[src/rtl/cpu_pkg.sv]
// Shared encodings for the multicycle RV32I control unit: FSM states, ALU
// operation codes, opcodes, datapath mux selects and the per-state control word.
package cpu_pkg;

  typedef enum logic [3:0] {
    S_FETCH    = 4'd0,
    S_DECODE   = 4'd1,
    S_MEMADR   = 4'd2,
    S_MEMREAD  = 4'd3,
    S_MEMWRITE = 4'd4,
    S_MEMWB    = 4'd5,
    S_EXECUTER = 4'd6,
    S_EXECUTEI = 4'd7,
    S_ALUWB    = 4'd8,
    S_BEQ      = 4'd9,
    S_JAL      = 4'd10,
    S_TRAP     = 4'd11
  } state_t;

  localparam logic [2:0] ALU_ADD = 3'b000;
  localparam logic [2:0] ALU_SUB = 3'b001;
  localparam logic [2:0] ALU_AND = 3'b010;
  localparam logic [2:0] ALU_OR  = 3'b011;
  localparam logic [2:0] ALU_XOR = 3'b100;
  localparam logic [2:0] ALU_SLT = 3'b101;

  localparam logic [1:0] ALUOP_ADD   = 2'b00;
  localparam logic [1:0] ALUOP_SUB   = 2'b01;
  localparam logic [1:0] ALUOP_FUNCT = 2'b10;

  localparam logic [6:0] OP_LW     = 7'b0000011;
  localparam logic [6:0] OP_SW     = 7'b0100011;
  localparam logic [6:0] OP_RTYPE  = 7'b0110011;
  localparam logic [6:0] OP_ITYPE  = 7'b0010011;
  localparam logic [6:0] OP_BRANCH = 7'b1100011;
  localparam logic [6:0] OP_JAL    = 7'b1101111;

  localparam logic [1:0] SRCA_PC    = 2'b00;
  localparam logic [1:0] SRCA_OLDPC = 2'b01;
  localparam logic [1:0] SRCA_RD1   = 2'b10;

  localparam logic [1:0] SRCB_RD2  = 2'b00;
  localparam logic [1:0] SRCB_IMM  = 2'b01;
  localparam logic [1:0] SRCB_FOUR = 2'b10;

  localparam logic [1:0] RES_ALUOUT    = 2'b00;
  localparam logic [1:0] RES_DATA      = 2'b01;
  localparam logic [1:0] RES_ALURESULT = 2'b10;

  localparam logic [1:0] IMM_I = 2'b00;
  localparam logic [1:0] IMM_S = 2'b01;
  localparam logic [1:0] IMM_B = 2'b10;
  localparam logic [1:0] IMM_J = 2'b11;

  // fetch marks the state whose PC/IR enables are qualified by MemReady.
  typedef struct packed {
    logic       adr_src;
    logic       mem_write;
    logic       reg_write;
    logic [1:0] result_src;
    logic [1:0] alu_src_a;
    logic [1:0] alu_src_b;
    logic [1:0] alu_op;
    logic       fetch;
    logic       pc_update;
    logic       branch;
    logic       illegal;
  } ctrl_t;

  function automatic ctrl_t ctrl_for(input state_t s);
    ctrl_t c;
    c = '0;
    case (s)
      S_FETCH: begin
        c.alu_src_b  = SRCB_FOUR;
        c.result_src = RES_ALURESULT;
        c.fetch      = 1'b1;
      end
      S_DECODE: begin
        c.alu_src_a = SRCA_OLDPC;
        c.alu_src_b = SRCB_IMM;
      end
      S_MEMADR: begin
        c.alu_src_a = SRCA_RD1;
        c.alu_src_b = SRCB_IMM;
      end
      S_MEMREAD: c.adr_src = 1'b1;
      S_MEMWRITE: begin
        c.adr_src   = 1'b1;
        c.mem_write = 1'b1;
      end
      S_MEMWB: begin
        c.result_src = RES_DATA;
        c.reg_write  = 1'b1;
      end
      S_EXECUTER: begin
        c.alu_src_a = SRCA_RD1;
        c.alu_op    = ALUOP_FUNCT;
      end
      S_EXECUTEI: begin
        c.alu_src_a = SRCA_RD1;
        c.alu_src_b = SRCB_IMM;
        c.alu_op    = ALUOP_FUNCT;
      end
      S_ALUWB: c.reg_write = 1'b1;
      S_BEQ: begin
        c.alu_src_a = SRCA_RD1;
        c.alu_op    = ALUOP_SUB;
        c.branch    = 1'b1;
      end
      S_JAL: begin
        c.alu_src_a = SRCA_OLDPC;
        c.alu_src_b = SRCB_FOUR;
        c.pc_update = 1'b1;
      end
      S_TRAP: c.illegal = 1'b1;
      default: ;
    endcase
    return c;
  endfunction

endpackage

[src/rtl/alu_decoder.sv]
// Combinational ALUOp/funct decode producing the ALUControl code consumed by alu.
module alu_decoder
  import cpu_pkg::*;
(
  input  logic [1:0] alu_op_i,
  input  logic [2:0] funct3_i,
  input  logic       op5_i,
  input  logic       funct7b5_i,
  output logic [2:0] alu_control_o
);

  always_comb begin
    alu_control_o = ALU_ADD;
    case (alu_op_i)
      ALUOP_SUB: alu_control_o = ALU_SUB;
      ALUOP_FUNCT: begin
        case (funct3_i)
          // op5 separates R-type sub from addi, whose imm may set bit 30.
          3'b000:  alu_control_o = (op5_i && funct7b5_i) ? ALU_SUB : ALU_ADD;
          3'b010:  alu_control_o = ALU_SLT;
          3'b100:  alu_control_o = ALU_XOR;
          3'b110:  alu_control_o = ALU_OR;
          3'b111:  alu_control_o = ALU_AND;
          default: alu_control_o = ALU_ADD;
        endcase
      end
      default: alu_control_o = ALU_ADD;
    endcase
  end

endmodule

[src/rtl/multicycle_control.sv]
// Moore sequencer for the multicycle RV32I datapath: state register, next-state
// logic, registered per-state control word and the ImmSrc decode.
module multicycle_control
  import cpu_pkg::*;
(
  input  logic       clk,
  input  logic       rst_n,
  input  logic [6:0] op,
  input  logic [2:0] funct3,
  input  logic       funct7b5,
  input  logic       zero,
  input  logic       MemReady,
  output logic       PCWrite,
  output logic       AdrSrc,
  output logic       MemWrite,
  output logic       IRWrite,
  output logic       RegWrite,
  output logic [1:0] ResultSrc,
  output logic [1:0] ALUSrcA,
  output logic [1:0] ALUSrcB,
  output logic [1:0] ImmSrc,
  output logic [2:0] ALUControl,
  output logic       Illegal,
  output logic [3:0] dbg_state_o
);

  state_t state_q, state_d;
  ctrl_t  ctrl_q;

  // MemReady acts as the memory's ready: a FETCH, MEMREAD or MEMWRITE access
  // completes (and the state advances) only on a cycle where it is high.
  always_comb begin
    state_d = state_q;
    case (state_q)
      S_FETCH: if (MemReady) state_d = S_DECODE;
      S_DECODE: begin
        case (op)
          OP_LW, OP_SW: state_d = S_MEMADR;
          OP_RTYPE:     state_d = S_EXECUTER;
          OP_ITYPE:     state_d = S_EXECUTEI;
          OP_BRANCH:    state_d = (funct3 == 3'b000) ? S_BEQ : S_TRAP;
          OP_JAL:       state_d = S_JAL;
          default:      state_d = S_TRAP;
        endcase
      end
      S_MEMADR:   state_d = (op == OP_SW) ? S_MEMWRITE : S_MEMREAD;
      S_MEMREAD:  if (MemReady) state_d = S_MEMWB;
      S_MEMWRITE: if (MemReady) state_d = S_FETCH;
      S_MEMWB:    state_d = S_FETCH;
      S_EXECUTER: state_d = S_ALUWB;
      S_EXECUTEI: state_d = S_ALUWB;
      S_ALUWB:    state_d = S_FETCH;
      S_BEQ:      state_d = S_FETCH;
      S_JAL:      state_d = S_ALUWB;
      S_TRAP:     state_d = S_TRAP;
      default:    state_d = S_TRAP;
    endcase
  end

  // The control word is registered alongside the state it belongs to.
  always_ff @(posedge clk) begin
    if (!rst_n) begin
      state_q <= S_FETCH;
      ctrl_q  <= ctrl_for(S_FETCH);
    end else begin
      state_q <= state_d;
      ctrl_q  <= ctrl_for(state_d);
    end
  end

  alu_decoder u_alu_decoder (
    .alu_op_i      (ctrl_q.alu_op),
    .funct3_i      (funct3),
    .op5_i         (op[5]),
    .funct7b5_i    (funct7b5),
    .alu_control_o (ALUControl)
  );

  always_comb begin
    case (op)
      OP_LW, OP_ITYPE: ImmSrc = IMM_I;
      OP_SW:           ImmSrc = IMM_S;
      OP_BRANCH:       ImmSrc = IMM_B;
      OP_JAL:          ImmSrc = IMM_J;
      default:         ImmSrc = IMM_I;
    endcase
  end

  // Write enables are masked while reset is held so an abandoned instruction
  // never commits on the reset edge.
  assign PCWrite   = rst_n & ((ctrl_q.fetch & MemReady) | ctrl_q.pc_update
                              | (ctrl_q.branch & zero));
  assign IRWrite   = rst_n & ctrl_q.fetch & MemReady;
  assign MemWrite  = rst_n & ctrl_q.mem_write;
  assign RegWrite  = rst_n & ctrl_q.reg_write;
  assign AdrSrc    = ctrl_q.adr_src;
  assign ResultSrc = ctrl_q.result_src;
  assign ALUSrcA   = ctrl_q.alu_src_a;
  assign ALUSrcB   = ctrl_q.alu_src_b;
  assign Illegal   = ctrl_q.illegal;
  assign dbg_state_o = state_q;

endmodule

[config.mk]
export PLATFORM = ihp-sg13g2
export DESIGN_NAME = multicycle_control
export DESIGN_NICKNAME = d
export VERILOG_FILES = /design/src/rtl/cpu_pkg.sv /design/src/rtl/alu_decoder.sv /design/src/rtl/multicycle_control.sv
export SDC_FILE = /design/constraint.sdc
export NUM_CORES = 1
export LEC_CHECK = 0
export BUFFER_PORTS_ARGS = -buffer_cell sg13g2_buf_2
export CORE_UTILIZATION = 46
export DETAILED_ROUTE_END_ITERATION = 10
export PLACE_DENSITY_LB_ADDON = 0.25
export SYNTH_ARGS = -nofsm -noshare
export SYNTH_HDL_FRONTEND = slang
export SYNTH_SLANG_ARGS = --single-unit
export TNS_END_PERCENT = 50
[constraint.sdc]
create_clock -name clk -period 1.2 [get_ports clk]
set_input_delay 0.12 -clock clk [delete_from_list [all_inputs] [get_ports clk]]
set_output_delay 0.12 -clock clk [all_outputs]
set_load 0.005 [all_outputs]
* Word-level counts from Yosys, hierarchy flattened
Index checks and enable logic that the tools add are counted.
** Operators by class
- Equal/unequal tests :: 33
- Multiplexer cells :: 22
- Bitwise operators :: 9
- Reduce and logical (&&, ||, !) cells :: 14
** Operators by type and width (number)
- $eq A4 B3 Y1 const B :: 8
- $eq A4 B4 Y1 const B :: 7
- $pmux W4 S7 :: 1
- $pmux W4 S5 :: 1
- $eq A4 B2 Y1 const B :: 4
- $pmux W2 S2 :: 4
- $pmux W3 S5 :: 1
- $eq A7 B6 Y1 const B :: 2
- $eq A7 B7 Y1 const B :: 2
- $mux W4 :: 3
- $reduce_or A2 Y1 :: 6
- $eq A3 B3 Y1 const B :: 3
- $reduce_or A3 Y1 :: 3
- $eq A4 B1 Y1 const B :: 2
- $logic_not A4 Y1 :: 2
- $mux W1 :: 8
- $and A1 B1 Y1 :: 7
- $eq A7 B2 Y1 const B :: 1
- $eq A7 B5 Y1 const B :: 1
- $pmux W2 S3 :: 1
- $pmux W3 S2 :: 1
- $reduce_or A4 Y1 :: 1
- $eq A3 B2 Y1 const B :: 1
- $logic_not A3 Y1 :: 1
- other kinds (6) :: 7
** Storage, ports and cells
- Bits in registers :: 19
- Input port bits :: 15

* Logic depth before layout (Yosys ltp)
Gate-level depths: netlist (run 1).
- Word-level depth :: 7
- Mapped depth :: 7
- Depth with buffers taken out :: 7

* Cells and area by module
A second synthesis (run 1) with hierarchy kept.
** Unflattened totals
- Cell total of the unflattened synthesis :: 130
- Area total of the unflattened synthesis :: 2010.3 um^2
** Modules (own cells, without submodules)
- multicycle_control :: instances 1, cells each 120, area an instance 1912.3 um^2, sequential area each 881.8 um^2
- alu_decoder :: instances 1, cells each 10, area an instance 98.0 um^2, sequential area each 0.0 um^2

* Least setup slack after synthesis (run 1)
Ideal clock, no wire load.
- Kind :: reg2reg
- From :: register state_q[2] (netlist: dbg_state_o[2])
- To :: register ctrl_q (netlist bit ALUSrcB[1])
- Setup time :: 0.123 ns
- Data arrival time :: 1.039 ns
- Data required time :: 1.077 ns
- Setup slack :: 0.038 ns
- Cell stages (with the launch flop) :: 7
- Clock period less this slack :: 1.162 ns
- Cell sequence :: dfrbpq_1 nor2_2 nand3_1 o21ai_1 a221oi_1 nand4_1 nand3_1
** On the way
- Word-level cells in the longest chain between the ends :: 6
- Elaborated cells on any way between the ends :: 25
- Classes of those cells :: 14 x eq/ne; 5 x mux; 6 x reduce/logical
** Ends and longest elaborated chain
- start, declared :: RTL line multicycle_control.sv:27 : state_t state_q, state_d;
- start signal, assigned :: RTL line multicycle_control.sv:66 : state_q <= state_d;
- $eq A4 B4 Y1 or $eq A4 B3 Y1 (tied branches) :: RTL line multicycle_control.sv:34 : case (state_q)
- $reduce_or A3 Y1 (no source line)
- $pmux W4 S7 * :: RTL line multicycle_control.sv:34
- $eq A4 B3 Y1 (tied with other cells) :: RTL line cpu_pkg.sv:73 : case (s)
- $reduce_or A3 Y1 (no source line) or $reduce_or A2 Y1 (tied branches)
- $pmux W2 S2 * :: RTL line cpu_pkg.sv:73
- end signal, assigned :: RTL line multicycle_control.sv:64 : ctrl_q <= ctrl_for(S_FETCH);
- end signal, assigned :: RTL line multicycle_control.sv:67 : ctrl_q <= ctrl_for(state_d);
- end, declared :: RTL line multicycle_control.sv:28 : ctrl_t ctrl_q;
Mark *: on every way between the ends. The rest lies on a longest branch, timed or not.
A chain may end at the register's enable or synchronous reset.

* Final worst setup path (run 1)
- From :: register state_q[3] (netlist: dbg_state_o[3])
- To :: register ctrl_q (netlist bit ALUSrcB[1])
The elaborated chain is that of the path after synthesis.

==> results of run 1 <==
power by group through the flow:
stage / clock network [W] / registers (W) / logic, W
after detailed placement: 0 / 0.00107 / 0.000680
after global placement: 0 / 0.00107 / 0.000655
after global routing: 0.000254 / 0.00108 / 0.00100
final: 0.000223 / 0.00106 / 0.000916
after CTS: 0.000229 / 0.00105 / 0.000700
after floorplan: 0 / 0.00107 / 0.000401
what timing repair did:
item | 4_1_cts | 5_1_grt
setup buffers | 3 | 12
resized for setup | 0 | 21
setup endpoints to repair | 1 | 10
hold buffers | 0 | 0
endpoints found under the hold margin | 0 | 0
pin swaps | 2 | 14
kinds of logic (layout without fill, tap and decap cells):
kind of cell           Yosys count  count (layout)
other                            1              18
AO/OA/AOI/OAI                   22              22
flip-flops                      18              18
buffers and inverters           12              74
AND/OR/NAND/NOR                 69              69
XOR/XNOR                         2               2
state kept, by name, summed over array words and instances, names as in the netlist:
register	count
Illegal	1
dbg_state_o	4
ResultSrc	2
ctrl_q	6
ALUSrcA	2
ALUSrcB	2
AdrSrc	1
final timing paths:
path,endpoint,startpoint,cells after the start
setup / recovery,ALUSrcB[1]$_SDFF_PN1_,dbg_state_o[3]$_SDFF_PN0_,8
hold / removal,dbg_state_o[1]$_SDFF_PN0_,rst_n,2
setup reg to reg,ALUSrcB[1]$_SDFF_PN1_,dbg_state_o[3]$_SDFF_PN0_,8
hold reg to reg,ctrl_q[12]$_SDFF_PN0_,dbg_state_o[1]$_SDFF_PN0_,2
cells in the final DEF, fill, tap and decap left out, drive strengths merged, types with 2 or more instances in the layout:
| master | instances |
|---|---|
| inv | 7 |
| tiehi | 18 |
| nand2b | 6 |
| nor3 | 6 |
| and3 | 2 |
| buf | 67 |
| nand3 | 9 |
| nand3b | 3 |
| nor4 | 2 |
| nor2b | 3 |
| or2 | 2 |
| a21oi | 9 |
| and2 | 4 |
| dfrbpq | 18 |
| a221oi | 2 |
| nand2 | 11 |
| a21o | 4 |
| nand4 | 3 |
| o21ai | 6 |
| nor2 | 16 |
metrics by stage:
step / utilization, % / std cells / worst slack, ns / hold slack, ns / instance area [sq um]
after floorplan: - / 141 / 0.0378 / 0.214 / 1970
after global placement: 61.5 / 182 / 0.0221 / 0.322 / 2340
after detailed placement: 61.5 / 182 / -0.0417 / 0.325 / 2340
after CTS: 63.5 / 192 / 0.0140 / 0.127 / 2410
after global routing: 68.0 / 203 / -0.112 / 0.120 / 2590
final: 68.0 / 203 / -0.0103 / 0.142 / 2590
cell type report:
type                            count  share of cell area [%]
Multi-Input combinational cell     93                    36.6
Sequential cell                    18                    34.3
Timing Repair Buffer               62                    20.8
Tie cell                           18                    5.05
Clock buffer                        5                    1.75
Inverter                            5                    1.05
Clock inverter                      2                   0.421
cell usage after synthesis (all sizes together):
| cell | instances |
|---|---|
| dfrbpq | 18 |
| nor2 | 16 |
| or4 | 1 |
| nand2b | 6 |
| a22oi | 1 |
| a21o | 4 |
| o21ai | 6 |
| nand4 | 3 |
| or2 | 2 |
| xor2 | 1 |
| and4 | 1 |
| nor3 | 6 |
| nor2b | 3 |
| nor4 | 2 |
| and3 | 2 |
| a21oi | 9 |
| a221oi | 2 |
| nand3 | 9 |
| and2 | 4 |
| xnor2 | 1 |
| nand3b | 3 |
| nand2 | 11 |
| inv | 5 |
| tiehi | 1 |
| buf | 7 |
worst max-delay path, stage by stage, from the launching register on:
cell	delay [ns]
dfrbpq_2	0.21
nor2_2	0.12
buf_2	0.12
a21o_1	0.07
o21ai_1	0.09
buf_1	0.11
nor3_2	0.11
nand4_1	0.18
nand3_1	0.08
layer usage:
layer / wire length [um] / up-vias
Metal4: 111 / 2
Metal5: 7 / -
Metal1: - / 578
Metal2: 2480 / 456
Metal3: 1690 / 25
==> results.json, run 1 <==
{
  "cts-htree-levels": 2,
  "vias_per_cell": 5.23,
  "timing.fmax_ghz": 0.826,
  "root_buffer": "buf_2",
  "ir_drop_v": 0.00709,
  "yosysTopAreaCell": "dfrbpq_1",
  "finalSetupViolCount": 1,
  "drc": 0,
  "required_ns": 1.27,
  "area.growth.synth_to_final_pct": 39.8,
  "yosysSeqAreaShare_pct": 47.6,
  "antenna_found_initial": 0,
  "gr-usage-metal3_pct": 8.59,
  "fin_crit_ns": 1.21,
  "dieArea_sq_um": 9690,
  "taps": 0,
  "finalMaxSlewViolations": 0,
  "p_sw_w": 0.000692,
  "power_w": 0.00220,
  "layout-drive-gt1-share_pct": 32.0,
  "die_y_um": 98.4,
  "synthXorXnorAreaFrac_pct": 1.57,
  "relSlewSlack_pct": 91.3,
  "finalWirelength_mm": 4.29,
  "nFillCells": 198,
  "drtAntennaViolNets": 0,
  "initial_core_util_pct": 48.7,
  "place_congestion": 0.452,
  "worst_pin_slew_ns": 0.217,
  "drv_cap": 0,
  "grt_most_used_layer": "Metal2",
  "path_clk_slew_ns": 0.06,
  "tns_ns": -0.0103,
  "violations": "negative setup slack",
  "p_sw_share_pct": 31.5,
  "outcome": "complete, but fails checks",
  "hold_path.class": "input pin to flop",
  "synth.area.top_cells": "dfrbpq_1 (48%), nor2_1 (5.9%), a21oi_1 (4.4%)",
  "synthMuxAreaShare_pct": 0,
  "rsz0062_at_grt": "true",
  "avgSynthCellArea_sq_um": 14.9,
  "ys_ff_latch": 18,
  "startpoint_type": "flop",
  "crit_type": "flop to flop",
  "synth_comb_area_leader": "simple AND/OR/NAND/NOR gates",
  "dp_hpwl_mm": 3.24,
  "ios": 36,
  "drt-pass1-iter-count": 4,
  "end_kind": "flop",
  "syn-cell-area_sq_um": 1850,
  "skew_ns": 0.00798,
  "seqCellArea_sq_um": 887,
  "comb_power_share_pct": 41.6,
  "cp_max_fo": 6,
  "use_metal4_pct": 0,
  "p_int_w": 0.00151,
  "cts.sinks": 18,
  "multi_input_area_sq_um": 947,
  "period_share_pct": 101,
  "yosys_warnings": 1,
  "portBuffers": 35,
  "rows": 16,
  "routed-via-count": 1061,
  "diodes": 0,
  "first_global_vias": 1045,
  "overflow": 0,
  "p_seq_share_pct": 48.3,
  "ys_types": 28,
  "fin_nets": 218,
  "worst-r2r-setup-slack_ns": -0.01,
  "dieWidth_um": 98.4,
  "grt_first_pass_wirelength_mm": 6.39,
  "synthesis.instances": 124,
  "powerDensity_nw_per_um2": 851,
  "yosys.area_share.simple_pct": 33.9,
  "grt_start_max_net_pins": 9,
  "cts_buffers": 5,
  "clock_path_buffers": 2,
  "grt.total_usage_pct": 6.10,
  "post_drt_wl_per_cell_um": 21.1,
  "cp.arrival_ns": 1.28,
  "use_metal2_pct": 16.9,
  "drt_iter0_drc": 64,
  "clock_latency_ns": 0.19,
  "layout_setup_ws_ns": -0.0103,
  "yosysTopAreaCellShare_pct": 47.6,
  "cellLeakagePower_nw": 89.1,
  "coreArea_sq_um": 3800,
  "power_frac_clock_pct": 10.1,
  "cts_tree": "done",
  "fanout_violations": 0,
  "synth_compound_area_share_pct": 12.3,
  "hold_viol_final": 0
}
Note: power is estimated with default switching activity, not from simulation.
==> run 2, diff against run 1 <==
- CORE_AREA: not set -> 18 18 81 84
- CORE_UTILIZATION: 46 -> not set
- DIE_AREA: not set -> 0 0 99 102
- TNS_END_PERCENT: 50 -> 10
- clock period: 1.2 -> 1.21 ns (I/O delays scaled with it)
==> run 2 against run 1 <==
  * The flow still finishes with violations (negative setup slack)
  * Clock power down 2%
  * Final cell count shrank 3.4%
  * Register-to-register slack got worse by 0.04 ns
  * Clock skew rose by 0.0039 ns
  * Fmax down 4.2%
  * Critical path depth is 1 higher
  * Critical path type unchanged
  * Largest power group unchanged
==> results.json, run 2 (synthesis gave the netlist of run 1 again) <==
{
  "outcome": "complete, but fails checks",
  "violations": "negative setup slack",
  "cellLeakagePower_nw": 103,
  "end_kind": "flop",
  "grt.total_usage_pct": 5.85,
  "clock_path_buffers": 2,
  "diodes": 0,
  "ios": 36,
  "required_ns": 1.29,
  "finalWirelength_mm": 4.23,
  "relSlewSlack_pct": 91.9,
  "first_global_vias": 1084,
  "hold_path.class": "input pin to flop",
  "cts.sinks": 18,
  "dieArea_sq_um": 10100,
  "hold_viol_final": 0,
  "post_drt_wl_per_cell_um": 21.6,
  "slowest_stage": "dfrbpq_1",
  "power_w": 0.00206,
  "cts_buffers": 5,
  "vias_per_cell": 5.77,
  "drt_iter0_drc": 87,
  "largest_reg_flops": 6,
  "dieWidth_um": 99,
  "worst_pin_slew_ns": 0.204,
  "dp_cells": 183,
  "final_area_sq_um": 2490,
  "portBuffers": 35,
  "grt_start_max_net_pins": 9,
  "routed-via-count": 1131,
  "overflow": 0,
  "layout-drive-gt1-share_pct": 29.6,
  "coreArea_sq_um": 4010,
  "powerDensity_nw_per_um2": 831,
  "fin_crit_ns": 1.26,
  "period_share_pct": 104,
  "cp_max_fo": 6,
  "cts-htree-levels": 2,
  "final_cell_mix": "buf_2 (46), tiehi (18), dfrbpq_1 (16)",
  "taps": 0,
  "critPathMaxStageDelay_ns": 0.20,
  "antenna_found_initial": 0,
  "cts_tree": "done",
  "critPathBufInv": 3,
  "crit_family": "simple AND/OR/NAND/NOR gates",
  "fin_cells": 196,
  "cts_hold_buf": 0,
  "final_core_util_pct": 62.0,
  "fanout_violations": 0,
  "dp_hpwl_mm": 3.30,
  "grt_first_pass_wirelength_mm": 6.39,
  "place_congestion": 0.474,
  "layout_commonest_cell": "buf_2",
  "area.growth.synth_to_final_pct": 34.3,
  "finalSetupViolCount": 3,
  "initial_core_util_pct": 46.2,
  "startpoint_type": "flop",
  "tns_ns": -0.0753,
  "drt-pass1-iter-count": 4,
  "rows": 17,
  "drv_cap": 0,
  "skew_ns": 0.0119,
  "ir_drop_v": 0.00791,
  "finalMaxSlewViolations": 0,
  "layout_setup_ws_ns": -0.0528,
  "crit_type": "flop to flop",
  "timing.fmax_ghz": 0.792,
  "drtAntennaViolNets": 0,
  "path_clk_slew_ns": 0.06,
  "rsz0062_at_grt": "true",
  "fin_nets": 211,
  "die_y_um": 102,
  "clock_latency_ns": 0.20,
  "root_buffer": "buf_2",
  "placed_area_sq_um": 2340,
  "largest_register": "ctrl_q",
  "drc": 0,
  "cp.arrival_ns": 1.34,
  "path_cells": "nor2_2 > nand3_1 > buf_1 > o21ai_1 > buf_2 > buf_1 > nor2_1 > nand3_1 > nand2b_1"
}
[run 2: final cells by class]
| type | count | area, sq um |
|---|---|---|
| fillers | 231 | 1520 |
| inverters | 5 | 29.0 |
| clock inverters | 2 | 10.9 |
| clock buffers | 5 | 45.4 |
| tie cells | 18 | 131 |
| multi-input cells | 93 | 911 |
| flip-flops and latches | 18 | 885 |
| repair buffers | 55 | 474 |
[run 2: per-layer routing]
layer / GRT usage, % / routed length, um / vias up
Metal4: 0.282 / 227 / 2
Metal2: 16.4 / 2480 / 498
Metal3: 7.69 / 1520 / 69
Metal1: - / - / 562
Metal5: 0 / 4 / -
[run 2: per-stage QoR]
stage,hold slack (ns),setup WS (ns)
floorplan,0.215,0.0478
global placement,0.312,0.00941
detailed placement,0.317,-0.0170
CTS,0.104,0.00915
global route,0.0970,-0.113
finish,0.115,-0.0528
[run 2: worst paths after layout]
check,end,slack (ns),cells past startpoint,startpoint
worst max-delay path,ALUSrcA[1]$_SDFF_PN0_,-0.05,9,dbg_state_o[3]$_SDFF_PN0_
worst min-delay path,dbg_state_o[1]$_SDFF_PN0_,0.12,2,rst_n
worst max register to register,ALUSrcA[1]$_SDFF_PN0_,-0.05,9,dbg_state_o[3]$_SDFF_PN0_
worst min register to register,ctrl_q[12]$_SDFF_PN0_,0.35,2,dbg_state_o[1]$_SDFF_PN0_
[run 2: repair_timing]
action	CTS	global route
endpoints found under the setup margin	0	11
gates resized for setup	0	12
setup buffers	0	6
[run 2: power breakdown]
| group | switching, W | internal [W] |
|---|---|---|
| Clock | 0.000131 | 0.0000870 |
| Combinational | 0.000442 | 0.000351 |
| Sequential | 0.0000554 | 0.000998 |
| Total | 0.000629 | 0.00144 |
==> run 3, diff against run 2 <==
- CORE_AREA: 18 18 81 84 -> not set
- CORE_UTILIZATION: not set -> 36
- DIE_AREA: 0 0 99 102 -> not set
- SYNTH_HIERARCHICAL: not set -> 1
==> run 3 against run 2 <==
  * Routed wire length up 7.5%
  * Count of clock-buffer cells in the layout unchanged
  * Design area up 12%
  * The flow still finishes with violations (negative setup slack)
  * Sequential share of layout area down 3.9 points
  * Highest routed layer is now Metal4
  * Register-to-register slack about the same
  * Die area up 19%
  * Via count up 9.1%
  * Combinational power up 29%
  * Global-route usage down 0.33 points
==> results.json, run 3 <==
{
  "grt_start_max_net_pins": 9,
  "area.growth.synth_to_final_pct": 39.1,
  "routed-via-count": 1234,
  "cellLeakagePower_nw": 173,
  "die_y_um": 110,
  "ys_types": 31,
  "fanout_violations": 0,
  "grt.total_usage_pct": 5.52,
  "yosys_warnings": 4,
  "powerDensity_nw_per_um2": 847,
  "ys_ff_latch": 18,
  "drt-pass1-iter-count": 4,
  "finalWirelength_mm": 4.55,
  "path_clk_slew_ns": 0.04,
  "cts_hold_buf": 0,
  "clock_path_buffers": 2,
  "cts_buffers": 5,
  "crit_type": "flop to flop",
  "diodes": 0,
  "skew_ns": 0.00692,
  "synth_ff_type": "dfrbpq_1",
  "relSlewSlack_pct": 86.6,
  "rows": 19,
  "antenna_found_initial": 0,
  "dieArea_sq_um": 12000,
  "fin_cells": 220,
  "synth.area.top_cells": "dfrbpq_1 (44%), o21ai_1 (5.4%), and3_1 (4.4%)",
  "rsz0062_at_grt": "true",
  "cp.arrival_ns": 1.31,
  "final_core_util_pct": 52.3,
  "hold_viol_final": 0,
  "startpoint_type": "flop",
  "cts-htree-levels": 2,
  "ys_top_cells_by_count": "dfrbpq_1 (18), o21ai_1 (12), nor2_1 (9)",
  "final_cell_mix": "buf_2 (37), buf_1 (36), tiehi (18)",
  "synthesis.instances": 130,
  "first_global_vias": 1145,
  "tns_ns": -0.0656,
  "portBuffers": 35,
  "yosysTopAreaCell": "dfrbpq_1",
  "post_drt_wl_per_cell_um": 20.7,
  "drtAntennaViolNets": 0,
  "fin_nets": 235,
  "cts_tree": "done",
  "clock_latency_ns": 0.19,
  "place_congestion": 0.464,
  "layout_commonest_cell": "buf_2",
  "hold_path.class": "input pin to flop",
  "root_buffer": "buf_4",
  "period_share_pct": 104,
  "dp_hpwl_mm": 3.72,
  "overflow": 0,
  "dieWidth_um": 110,
  "violations": "negative setup slack",
  "drv_cap": 0,
  "largest_register": "ctrl_q",
  "dp_cells": 205,
  "outcome": "complete, but fails checks",
  "initial_core_util_pct": 37.6,
  "finalSetupViolCount": 3,
  "grt_first_pass_wirelength_mm": 7.44,
  "yosysTopAreaCellShare_pct": 43.9,
  "syn-cell-area_sq_um": 2010,
  "layout_setup_ws_ns": -0.0433,
  "required_ns": 1.27,
  "ios": 36,
  "timing.fmax_ghz": 0.798,
  "taps": 0,
  "avgSynthCellArea_sq_um": 15.5,
  "ir_drop_v": 0.0122,
  "yosysSeqAreaShare_pct": 43.9,
  "drc": 0,
  "finalMaxSlewViolations": 0,
  "largest_reg_flops": 6,
  "layout-drive-gt1-share_pct": 27.3,
  "yosysMostFrequentCell": "dfrbpq_1",
  "fin_crit_ns": 1.25,
  "worst_pin_slew_ns": 0.336,
  "hold_slack_ns": 0.125,
  "cts.sinks": 18,
  "multi_input_area_sq_um": 1030,
  "cp_max_fo": 5,
  "nFillCells": 315,
  "drt_iter0_drc": 99,
  "coreArea_sq_um": 5340,
  "end_kind": "flop",
  "vias_per_cell": 5.61,
  "seqCellArea_sq_um": 887
}
run 3: cell types whose count changed after synthesis, sizes merged, moves of 2 or more:
cell | previous run | this run
nor2 | 16 | 10
o21ai | 6 | 12
and3 | 2 | 7
nand2b | 6 | 1
nor2b | 3 | 8
nand3 | 9 | 6
nand4 | 3 | 0
buf | 7 | 9
nand2 | 11 | 9
nand3b | 3 | 5
run 3: routing by layer:
metal,up-vias,share of wire (%),wire [um],global-route usage (%)
Metal4,0,6.1,277,0
Metal1,639,-,-,-
Metal3,57,36,1630,7.01
Metal5,-,0,0,0
Metal2,538,58,2640,16.4
run 3: cells by family (layout without fill, tap and decap cells):
logic type             after synthesis  after routing  synth area share, %
AND/OR/NAND/NOR                     66             66                 33.0
AO/OA/AOI/OAI                       28             28                 14.2
flip-flops                          18             18                 43.9
buffers and inverters               14             87                 6.23
XOR/XNOR                             2              2                 1.44
other                                1             18                0.361
multiplexers                         1              1                0.903
run 3: timing repair:
action / 4_1_cts / 5_1_grt
resized for setup: 7 / 4
setup buffers: 5 / 3
setup endpoints to repair: 4 / 12
pin swaps: 5 / 8
run 3: path summary, 6_finish.rpt:
kind | slack, ns | to | depth (start not counted) | start
hold / removal | 0.13 | ALUSrcB[1]$_SDFF_PN1_ | 2 | rst_n
setup / recovery | -0.04 | ALUSrcA[1]$_SDFF_PN0_ | 7 | dbg_state_o[0]$_SDFF_PN0_
hold reg to reg | 0.44 | ctrl_q[12]$_SDFF_PN0_ | 3 | dbg_state_o[1]$_SDFF_PN0_
setup reg to reg | -0.04 | ALUSrcA[1]$_SDFF_PN0_ | 7 | dbg_state_o[0]$_SDFF_PN0_
run 3: critical path, stage by stage (launching register included):
cell,delay [ns]
dfrbpq_2,0.21
buf_2,0.10
nor2_1,0.08
a21oi_1,0.08
o21ai_1,0.17
a221oi_1,0.15
or4_2,0.27
a21oi_2,0.07
run 3: layout make-up:
cell class / instances / area share, %
clock buffer: 5 / 2.60
clock inverter: 2 / 0.389
inverter: 5 / 0.973
multi-input combinational: 97 / 36.9
sequential: 18 / 31.7
tie: 18 / 4.67
timing repair buffer: 75 / 22.7
run 3: stage by stage:
stage / power, W / setup WS (ns) / area (sq um)
final: 0.00237 / -0.0433 / 2800
after global routing: 0.00252 / -0.133 / 2800
after CTS: 0.00231 / 0.00283 / 2750
after detailed placement: 0.00195 / -0.0726 / 2590
after global placement: 0.00193 / -0.00893 / 2590
after floorplan: 0.00158 / 0.0151 / 2140
run 3: where the power goes:
| group | switching [W] | total [W] | internal [W] |
|---|---|---|---|
| Clock | 0.000135 | 0.000292 | 0.000157 |
| Combinational | 0.000518 | 0.00102 | 0.000507 |
| Sequential | 0.0000436 | 0.00105 | 0.00101 |
